## config.mk

```make
export PLATFORM = asap7
export DESIGN_NAME = ripple_counter_n_flat
export DESIGN_NICKNAME = d
export VERILOG_FILES = /design/src/rtl/ripple_counter_n_if.sv /design/src/rtl/ripple_counter_n.sv /design/src/flat_wrapper.sv
export SDC_FILE = /design/constraint.sdc
export NUM_CORES = 1
export LEC_CHECK = 0
export ABC_AREA = 1
export BUFFER_PORTS_ARGS = -buffer_cell BUFx2_ASAP7_75t_R
export CAP_MARGIN = 10
export CORE_MARGIN = 1
export CORE_UTILIZATION = 39
export CORNER = WC
export DETAILED_ROUTE_END_ITERATION = 10
export PLACE_DENSITY_LB_ADDON = 0.1
export SLEW_MARGIN = 5
export SYNTH_ARGS = -nofsm -noshare
export SYNTH_HDL_FRONTEND = slang
export SYNTH_SLANG_ARGS = --single-unit
```

## constraint.sdc

```tcl
# times in ps, capacitances in fF
create_clock -name CLK -period 212 [get_ports CLK]
set_clock_uncertainty 5 [all_clocks]
set_input_delay 10.6 -clock CLK [delete_from_list [all_inputs] [get_ports CLK]]
set_output_delay 10.6 -clock CLK [all_outputs]
set_load 5 [all_outputs]
```

## src/rtl/ripple_counter_n_if.sv

```systemverilog
// rtl/ripple_counter_n_if.sv - control and status bundle for the ripple counter
interface ripple_counter_n_if #(
    parameter int WIDTH = 4
);
    logic             EN;
    logic             UP_DN;
    logic             CLR_OVF;
    logic [WIDTH-1:0] Q;
    logic [WIDTH-1:0] Q_CAP;
    logic             TC;
    logic             OVF;
    logic             MODE;

    // Drives the controls and observes the count.
    modport master (
        output EN, UP_DN, CLR_OVF,
        input  Q, Q_CAP, TC, OVF, MODE
    );

    // The counter itself.
    modport slave (
        input  EN, UP_DN, CLR_OVF,
        output Q, Q_CAP, TC, OVF, MODE
    );
endinterface

```

## src/rtl/ripple_counter_n.sv

```systemverilog
// rtl/ripple_counter_n.sv - WIDTH-generic asynchronous up/down ripple counter
module ripple_counter_n #(
    parameter int WIDTH = 4
) (
    input logic              CLK,
    input logic              RST,
    ripple_counter_n_if.slave bus
);
    localparam logic [WIDTH-1:0] ALL_ONES = '1;

    logic             en_r;
    logic             mode_r;
    logic             tc_r;
    logic             clr_r;
    logic             ovf_r;
    logic [WIDTH-1:0] q;
    logic [WIDTH-1:0] q_cap;
    logic             wrap_next;

    // Terminal condition for the direction currently in force; Q is settled at
    // the rising edge, so the comparison sees a stable value.
    assign wrap_next = mode_r ? (q == ALL_ONES) : (q == '0);

    // Rising-edge control and snapshot registers; the mode only moves while the
    // counter is quiet on both sides of the enable register, so a stage-clock
    // glitch from the flip finds every stage disabled.
    always_ff @(posedge CLK or posedge RST) begin
        if (RST) begin
            en_r   <= 1'b0;
            mode_r <= 1'b1;
            tc_r   <= 1'b0;
            clr_r  <= 1'b0;
            q_cap  <= '0;
        end else begin
            en_r  <= bus.EN;
            clr_r <= bus.CLR_OVF;
            tc_r  <= bus.EN && wrap_next;
            q_cap <= q;
            if (!en_r && !bus.EN) begin
                mode_r <= bus.UP_DN;
            end
        end
    end

    // Sticky wrap flag on the counting edge; a wrap beats a pending clear.
    always_ff @(negedge CLK or posedge RST) begin
        if (RST) begin
            ovf_r <= 1'b0;
        end else if (en_r && tc_r) begin
            ovf_r <= 1'b1;
        end else if (clr_r) begin
            ovf_r <= 1'b0;
        end
    end

    // Each stage is its own toggle flop clocked by the previous stage. In up
    // mode a stage clock falls when the lower bit falls (carry); in down mode
    // the inversion makes it fall when the lower bit rises (borrow).
    for (genvar i = 0; i < WIDTH; i++) begin : g_stage
        logic stage_clk;
        logic stage_q;

        if (i == 0) begin : g_lsb
            assign stage_clk = CLK;
        end else begin : g_upper
            assign stage_clk = q[i-1] ^ ~mode_r;
        end

        // Toggle on the falling edge of this stage's clock while enabled.
        always_ff @(negedge stage_clk or posedge RST) begin
            if (RST) begin
                stage_q <= 1'b0;
            end else if (en_r) begin
                stage_q <= ~stage_q;
            end
        end

        assign q[i] = stage_q;
    end

    assign bus.Q     = q;
    assign bus.Q_CAP = q_cap;
    assign bus.TC    = tc_r;
    assign bus.OVF   = ovf_r;
    assign bus.MODE  = mode_r;
endmodule

```

## src/flat_wrapper.sv

```systemverilog
// flat-port wrapper written by rule: the top's interface ports become plain ports
module ripple_counter_n_flat 
#(
    parameter int WIDTH = 4
)
  (CLK, RST, bus_EN, bus_UP_DN, bus_CLR_OVF, bus_Q, bus_Q_CAP, bus_TC, bus_OVF, bus_MODE);
  ripple_counter_n_if #(.WIDTH(WIDTH)) bus_i ();
  input logic CLK;
  input logic RST;
  input wire logic [$bits(bus_i.EN)-1:0] bus_EN;
  input wire logic [$bits(bus_i.UP_DN)-1:0] bus_UP_DN;
  input wire logic [$bits(bus_i.CLR_OVF)-1:0] bus_CLR_OVF;
  output wire logic [$bits(bus_i.Q)-1:0] bus_Q;
  output wire logic [$bits(bus_i.Q_CAP)-1:0] bus_Q_CAP;
  output wire logic [$bits(bus_i.TC)-1:0] bus_TC;
  output wire logic [$bits(bus_i.OVF)-1:0] bus_OVF;
  output wire logic [$bits(bus_i.MODE)-1:0] bus_MODE;
  assign bus_i.EN = bus_EN;
  assign bus_i.UP_DN = bus_UP_DN;
  assign bus_i.CLR_OVF = bus_CLR_OVF;
  assign bus_Q = bus_i.Q;
  assign bus_Q_CAP = bus_i.Q_CAP;
  assign bus_TC = bus_i.TC;
  assign bus_OVF = bus_i.OVF;
  assign bus_MODE = bus_i.MODE;
  ripple_counter_n #(.WIDTH(WIDTH)) u_core (.CLK(CLK), .RST(RST), .bus(bus_i));
endmodule
```

==> results.toml, run 1 <==
[status]
status = "finished with violations"
violations = "setup timing"

[synthesis]
netlist_area_um2 = 8.558
ys_types = 18
yosysSeqAreaShare_pct = 57.58
ys_seq_elements = 13
synthAdderAreaFrac_pct = 0
yosys.area_share.simple_pct = 13.12
synth_top_area_share_pct = 57.58
synth_comb_area_leader = "buffers and inverters"
synthCells = 53
synthXorXnorAreaFrac_pct = 11.24
ys_warn_count = 1
synth-compound-area-share_pct = 4.259
synth_largest_area_cell = "DFFASRHQNx1"
synth_area_leaders = "DFFASRHQNx1, XOR2x2, INVx1, BUFx2, NOR2x1"
avgSynthCellArea_um2 = 0.1615

[timing]
unclocked_pins = 3
setup_viol = 13
untimed_endpoints = 9
rsz0062_at_grt = "yes"
tns_ps = -769.9
slew-limit-headroom_pct = 70.66
slew_viol_final = 0
tightest_slew_ps = 93.88
hold_viol = 0
setup_ws_ps = -145.9

[routing]
dr.pass1.iters = 2
postRouteWirelength_um = 128
num_vias = 558
routed_via_density = 4.073
wl_per_cell_um = 0.9343
drc = 0
ant_nets = 0
drtIter0Drc = 10

[layout]
nets = 109
mostFrequentLayoutCells = "BUFx2, DFFASRHQNx1, TIEHIx1, INVx1, BUFx3"
diodes = 0
final_common_cell = "BUFx2"
final_area_um2 = 13.25
multi_input_area_um2 = 2.449
final_cells = 137
nFillCells = 140
seq_area_um2 = 4.928
areaGrowthSynthToFinish_pct = 54.86
drive_gt1_share_pct = 56.31

[clock_tree]
clock_latency_ps = 80
cts_root_buffer = "BUFx2"
cts_tree = "done"
clockBufferDepth = 2
htreeDepth = 1
cts_buffers = 3
path_clk_slew_ps = 33

[placement]
gp_congestion = 0.4697
place_hpwl_um = 102.7
io_buffers = 15
dp_cells = 116
dpl-instance-area_um2 = 11.30
place_ws_ps = -119.5

[floorplan]
initial_core_util_pct = 40.15
rows = 17
die_w_um = 6.684
coreArea_um2 = 21.32
pin_count = 16
die-area_um2 = 44.68
die_y_um = 6.684

[setup_path]
cp-start-kind = "register"
end_kind = "primary output"
arrival_ps = 342
reg2reg_depth = 4
worstSetupPathType = "register to primary output"
timing.rr.end = "u_core.bus.TC$_DFF_PP0_"
reg2reg_setup_slack_ps = -145
required_ps = 196
cp_max_fo = 2
r2r_start = "u_core.g_stage[0].stage_q$_DFFE_NP0P_"

[global_routing]
grt_pass1_wl_um = 239
grt_pass1_vias = 583
track_usage_pct = 4.349
grt_start_max_net_pins = 9
grt_remaining_overflow = 0

[pwr]
p_leak_nw = 132.0
p_total_mw = 0.2106
peakVddDrop_uv = 6864
p_per_area_mw_per_mm2 = 15890

[worst_hold_path]
min_path_type = "input port to asynchronous set/reset pin"

[job]
max-cap-violations = 0
==> power breakdown <==
group	leakage, nW	switching, mW	internal (mW)
registers	31.0	0.00837	0.0598
clock network	7.78	0.0185	0.0280
logic	93.2	0.0506	0.0452
total	132	0.0775	0.133
==> metal layers <==
layer	track usage (%)	wire, µm	vias up
M3	8.487	63	24
M4	2.527	14	10
M2	8.444	43	294
M6	0	0	0
M5	1.990	7	0
M1	-	-	230
M7	0	0	-
==> critical path, stage by stage, from the launching register on <==
cell and delay [ps]:
DFFASRHQNx1 91, INVx1 26, BUFx3 39
==> synth_stat cells (all sizes together) <==
master	instances
AND3	1
TIEHI	1
AOI21	1
XOR2	6
NAND2	3
NOR2	4
AO21	1
AND2	1
BUF	5
AO22	1
NAND3	1
INV	15
DFFASRHQN	13
==> layout make-up <==
type	instances	area share [%]
sequential	13	37.18
clock buffer	4	3.190
clock inverter	2	0.6601
timing repair buffer	38	23.43
inverter	14	5.281
multi-input combinational	19	18.48
tie	13	4.290
tap	34	7.481
==> sequential cells by signal, indices dropped and copies added, names as in the netlist <==
| name | cells |
|---|---|
| u_core.bus.MODE | 1 |
| u_core.en_r | 1 |
| u_core.clr_r | 1 |
| u_core.bus.TC | 1 |
| u_core.bus.Q_CAP | 4 |
| u_core.g_stage.stage_q | 4 |
| u_core.bus.OVF | 1 |
==> metrics by stage <==
stage                     hold WS (ps)  utilization (%)
final                            12.72            62.18
after floorplan                 -13.26                -
after CTS                        14.71            61.15
after detailed placement         12.98            53.01
after global placement           12.44            53.01
after global routing             17.11            62.18
==> repair_timing <==
item	4_1_cts	5_1_grt
pin swaps	0	1
gates resized for setup	16	1
setup endpoints to repair	13	13
endpoints found under the hold margin	7	0
hold buffers	8	0
setup buffers	5	4
==> worst max-delay path by stage <==
stage | startpoint | endpoint | slack (ps) | cells past startpoint
2_1_floorplan | u_core.g_stage[0].stage_q$_DFFE_NP0P_ | u_core.bus.TC$_DFF_PP0_ | -124 | 3
3_3_place_gp | u_core.g_stage[0].stage_q$_DFFE_NP0P_ | u_core.bus.TC$_DFF_PP0_ | -116 | 3
3_5_place_dp | u_core.g_stage[0].stage_q$_DFFE_NP0P_ | u_core.bus.TC$_DFF_PP0_ | -120 | 3
4_1_cts | u_core.g_stage[0].stage_q$_DFFE_NP0P_ | bus_Q[0] | -146 | 2
5_1_grt | u_core.g_stage[0].stage_q$_DFFE_NP0P_ | bus_Q[0] | -155 | 2
6_report | u_core.g_stage[0].stage_q$_DFFE_NP0P_ | bus_Q[0] | -146 | 2
==> cells by family (layout without fill, tap and decap cells) <==
group / count (synthesis) / after routing
AOI/OAI and AO/OA: 3 / 3
xor gates and xnor gates: 6 / 6
buffers and inverters: 20 / 58
DFF: 13 / 13
other: 1 / 13
and+or+nand+nor: 10 / 10
Note: power is estimated with default switching activity, not from simulation.
==> run 2, diff against run 1 <==
CTS_BUF_LIST = BUFx4_ASAP7_75t_R BUFx8_ASAP7_75t_R   (was not set)
SKIP_CTS_REPAIR_TIMING = 1   (was not set)
==> run 2 against run 1 <==
  * The flow still finishes with violations (setup timing)
  * Die area stayed put
  * Largest power group unchanged
  * Sequential share of layout area rose by 0.58 points
  * Final area down 1.5%
  * Via count decreased by 0.18%
  * Highest routed layer unchanged
  * Non-clock buffer count fell by 2
  * Critical path depth unchanged
==> results.toml, run 2 (synthesized netlist as in run 1, its figures left out) <==
[status]
status = "finished with violations"
violations = "setup timing"

[clock_tree]
cts_tree = "done"
cts_buffers = 3
htreeDepth = 1
cts_root_buffer = "BUFx4"
clockBufferDepth = 2
path_clk_slew_ps = 23
clock_latency_ps = 96

[floorplan]
die-area_um2 = 44.68
die_w_um = 6.684
rows = 17
pin_count = 16
coreArea_um2 = 21.32
initial_core_util_pct = 40.15
die_y_um = 6.684

[setup_path]
crit_path_end = "bus_Q[0]"
cp_max_fo = 3
critPathBufInv = 2
crit_path_top_delay_cell = "DFFASRHQNx1"
cp-start-kind = "register"
worstSetupPathType = "register to primary output"
r2r_start = "u_core.g_stage[0].stage_q$_DFFE_NP0P_"
crit_start = "u_core.g_stage[0].stage_q$_DFFE_NP0P_"
worst-path-stages = 2
critical_path.top_delay_family = "flip-flops"
end_kind = "primary output"
crit_chain = "INVx1 > BUFx3"
reg2reg_setup_slack_ps = -169
cpPeakStageDelay_ps = 109
timing.rr.end = "u_core.bus.TC$_DFF_PP0_"
required_ps = 196
reg2reg_depth = 4
arrival_ps = 383

[layout]
drive_gt1_share_pct = 55.45
mostFrequentLayoutCells = "BUFx2, DFFASRHQNx1, TIEHIx1, INVx1, BUFx3"
nFillCells = 132
final_common_cell = "BUFx2"
diodes = 0
areaGrowthSynthToFinish_pct = 52.48
final_cells = 135
nets = 107

[timing]
unclocked_pins = 3
tightest_slew_ps = 94.59
holdWs_ps = 6.931
untimed_endpoints = 9
slew_viol_final = 0
setup_viol = 13
hold_viol = 0
rsz0062_at_grt = "yes"
slew-limit-headroom_pct = 70.44
setup_ws_ps = -187.1

[pwr]
p_leak_nw = 128.5
p_total_mw = 0.2049
peakVddDrop_uv = 6962
p_per_area_mw_per_mm2 = 15700

[routing]
wl_m4_um = 15
postRouteWirelength_um = 124
drtIter0Drc = 7
dr.pass1.iters = 2
num_vias = 557
m3_length_um = 58
drt-m2-wl_um = 42
ant_nets = 0
routed_via_density = 4.126
wl_per_cell_um = 0.9185
drc = 0

[global_routing]
grt_pass1_wl_um = 208
grt_pass1_vias = 512
track_usage_pct = 3.840
grt_remaining_overflow = 0
grt_start_max_net_pins = 9

[worst_hold_path]
min_path_type = "input port to asynchronous set/reset pin"

[placement]
gp_congestion = 0.4697
io_buffers = 15
place_ws_ps = -119.5
place_hpwl_um = 102.7
dp_cells = 116

[job]
max-cap-violations = 0
run 2: changes by cell type in the layout (fill, tap and decap cells not counted):
cell,previous run,this run
BUFx2,30,25
INVx2,4,5
BUFx10,1,0
BUFx4,0,3
run 2: area by class of cell:
cell class	count	area, µm²	share of cell area, %
Multi-Input combinational cell	19	2.449	18.77
Sequential cell	13	4.928	37.77
Tie cell	13	0.5686	4.358
Clock inverter	3	0.1458	1.117
Tap cell	34	0.9914	7.598
Timing Repair Buffer	36	2.960	22.68
Inverter	14	0.6998	5.363
Clock buffer	3	0.3062	2.346
run 2: through the flow:
stage / area [µm²] / util [%] / setup TNS (ps)
global route: 13.05 / 61.22 / -980.3
CTS: 11.71 / 54.92 / -1000
global placement: 11.30 / 53.01 / -579.7
finish: 13.05 / 61.22 / -905.9
detailed placement: 11.30 / 53.01 / -587.4
floorplan: 9.142 / - / -572.7
run 2: power by group:
group,switching (mW),internal [mW]
logic,0.0489,0.0451
registers,0.0102,0.0599
clock network,0.0185,0.0221
run 2: tightest hold or removal path: stages:
cell and delay, ps:
BUFx2 23, BUFx2 26, INVx1 23, BUFx2 40
run 2: how the worst min path moves through the flow:
stage | startpoint | endpoint | depth (start not counted)
after global routing | RST | u_core.bus.MODE$_DFFE_PP1P_ | 4
after CTS | bus_CLR_OVF | u_core.clr_r$_DFF_PP0_ | 1
final | RST | u_core.bus.MODE$_DFFE_PP1P_ | 4
after global placement | bus_CLR_OVF | u_core.clr_r$_DFF_PP0_ | 1
after floorplan | bus_CLR_OVF | u_core.clr_r$_DFF_PP0_ | 0
after detailed placement | bus_CLR_OVF | u_core.clr_r$_DFF_PP0_ | 1
run 2: metal layers:
| layer | track usage [%] | vias up | part of all wire, % |
|---|---|---|---|
| M1 | - | 226 | - |
| M2 | 7.022 | 294 | 34 |
| M3 | 7.380 | 27 | 47 |
| M4 | 2.624 | 10 | 12 |
| M5 | 1.990 | 0 | 5.6 |
| M6 | 0 | 0 | 0 |
| M7 | 0 | - | 0 |
==> run 3, diff against run 2 <==
clock period = 514 ps   (was 212 ps; I/O delays follow)
==> run 3 against run 2 <==
  * The run still ends with setup timing unresolved
  * Non-clock buffer count shrank 10
  * Critical path depth unchanged
  * Global-route usage down 0.10 points
  * Highest routed layer unchanged
  * Worst hold slack got worse by 3.0 ps
  * Largest cell class unchanged
  * Clock power down 54%
==> results.toml, run 3 (synthesized netlist as in run 1, its figures left out) <==
[clock_tree]
cts_tree = "done"
clock_latency_ps = 94
cts_buffers = 3
htreeDepth = 1
clockBufferDepth = 2
path_clk_slew_ps = 23
cts_root_buffer = "BUFx4"

[worst_hold_path]
hold_path.startpoint = "bus_UP_DN"
min_path_type = "input port to register"

[pwr]
p_per_area_mw_per_mm2 = 6845
p_leak_nw = 102.3
p_total_mw = 0.08224
peakVddDrop_uv = 2576

[layout]
nets = 97
multi_input_area_um2 = 2.449
areaGrowthSynthToFinish_pct = 40.38
mostFrequentLayoutCells = "BUFx2, INVx1, DFFASRHQNx1, TIEHIx1, XOR2x2"
diodes = 0
seq_area_um2 = 4.928
nFillCells = 121
utilization_pct = 56.36
drive_gt1_share_pct = 47.25
final_common_cell = "BUFx2"
final_area_um2 = 12.01

[global_routing]
grt_start_max_net_pins = 9
grt_pass1_wl_um = 193
track_usage_pct = 3.740
grt_pass1_vias = 462
grt_remaining_overflow = 0

[routing]
postRouteWirelength_um = 118
ant_nets = 0
wl_m4_um = 13
num_vias = 515
routed_via_density = 4.120
drc = 0
m3_length_um = 53
drt-m2-wl_um = 45
dr.pass1.iters = 2
drtIter0Drc = 20
wl_per_cell_um = 0.9440

[setup_path]
cp-start-kind = "register"
crit_path_end = "bus_Q[0]"
timing.rr.end = "u_core.bus.TC$_DFF_PP0_"
worst-path-stages = 2
end_kind = "primary output"
reg2reg_setup_slack_ps = -2
r2r_start = "u_core.g_stage[0].stage_q$_DFFE_NP0P_"
required_ps = 483
critPathBufInv = 2
arrival_ps = 505
crit_start = "u_core.g_stage[0].stage_q$_DFFE_NP0P_"
crit_chain = "INVx1 > BUFx3"
crit_path_top_delay_cell = "DFFASRHQNx1"
cpPeakStageDelay_ps = 90
worstSetupPathType = "register to primary output"
critical_path.top_delay_family = "flip-flops"
reg2reg_depth = 4
cp_max_fo = 2

[placement]
io_buffers = 15
place_hpwl_um = 93.90
dpl-instance-area_um2 = 10.95
gp_congestion = 0.4702
place_ws_ps = 29.29

[timing]
untimed_endpoints = 9
slew-limit-headroom_pct = 70.88
slew_viol_final = 0
rsz0062_at_grt = "yes"
setup_ws_ps = -21.65
tns_ps = -36.31
tightest_slew_ps = 93.20
unclocked_pins = 3
setup_viol = 3
hold_viol = 0

[floorplan]
die_y_um = 6.684
die_w_um = 6.684
pin_count = 16
die-area_um2 = 44.68
rows = 17
coreArea_um2 = 21.32
initial_core_util_pct = 40.15

[status]
status = "finished with violations"
violations = "setup timing"

[job]
max-cap-violations = 0
run 3: cell types whose count changed in the layout (fill, tap and decap cells not counted):
cell    delta
INVx1      +3
BUFx6f     -3
BUFx3      -6
INVx2      -4
BUFx4      +1
BUFx2      -1
run 3: cell type report:
type | count | area share [%]
clock inverter | 2 | 0.7282
tie | 13 | 4.733
inverter | 14 | 5.461
sequential | 13 | 41.02
timing repair buffer | 26 | 16.02
tap | 34 | 8.252
clock buffer | 4 | 3.398
multi-input combinational | 19 | 20.39
run 3: worst reg2reg max path: stages, from the launching register on:
cell and delay (ps):
DFFASRHQNx1 90, BUFx2 47, NOR2x1 22, NAND3x1 21
AOI21x1 19
run 3: power by group:
part | switching [mW] | leakage [nW] | internal, mW
registers | 0.00374 | 31.0 | 0.0247
clock network | 0.00705 | 7.31 | 0.0114
logic | 0.0197 | 63.9 | 0.0155
total | 0.0305 | 102 | 0.0517
run 3: worst min path at each step:
stage | endpoint | cells past startpoint
finish | u_core.bus.MODE$_DFFE_PP1P_ | 3
global route | u_core.bus.MODE$_DFFE_PP1P_ | 3
CTS | u_core.clr_r$_DFF_PP0_ | 1
detailed placement | u_core.clr_r$_DFF_PP0_ | 1
global placement | u_core.clr_r$_DFF_PP0_ | 1
floorplan | u_core.clr_r$_DFF_PP0_ | 0
run 3: per-stage QoR:
stage | hold slack [ps] | std cells
after floorplan | 1.843 | 65
after global placement | 27.55 | 112
after detailed placement | 27.59 | 112
after CTS | -47.91 | 117
after global routing | 1.748 | 125
final | 3.960 | 125
run 3: per-layer routing:
layer | GRT usage [%] | vias to the layer above | share of wire [%]
M7 | 0 | - | 0
M6 | 0 | 0 | 0
M5 | 2.388 | 0 | 5.1
M4 | 3.110 | 10 | 11
M3 | 6.052 | 23 | 45
M2 | 7.308 | 276 | 38
M1 | - | 206 | -
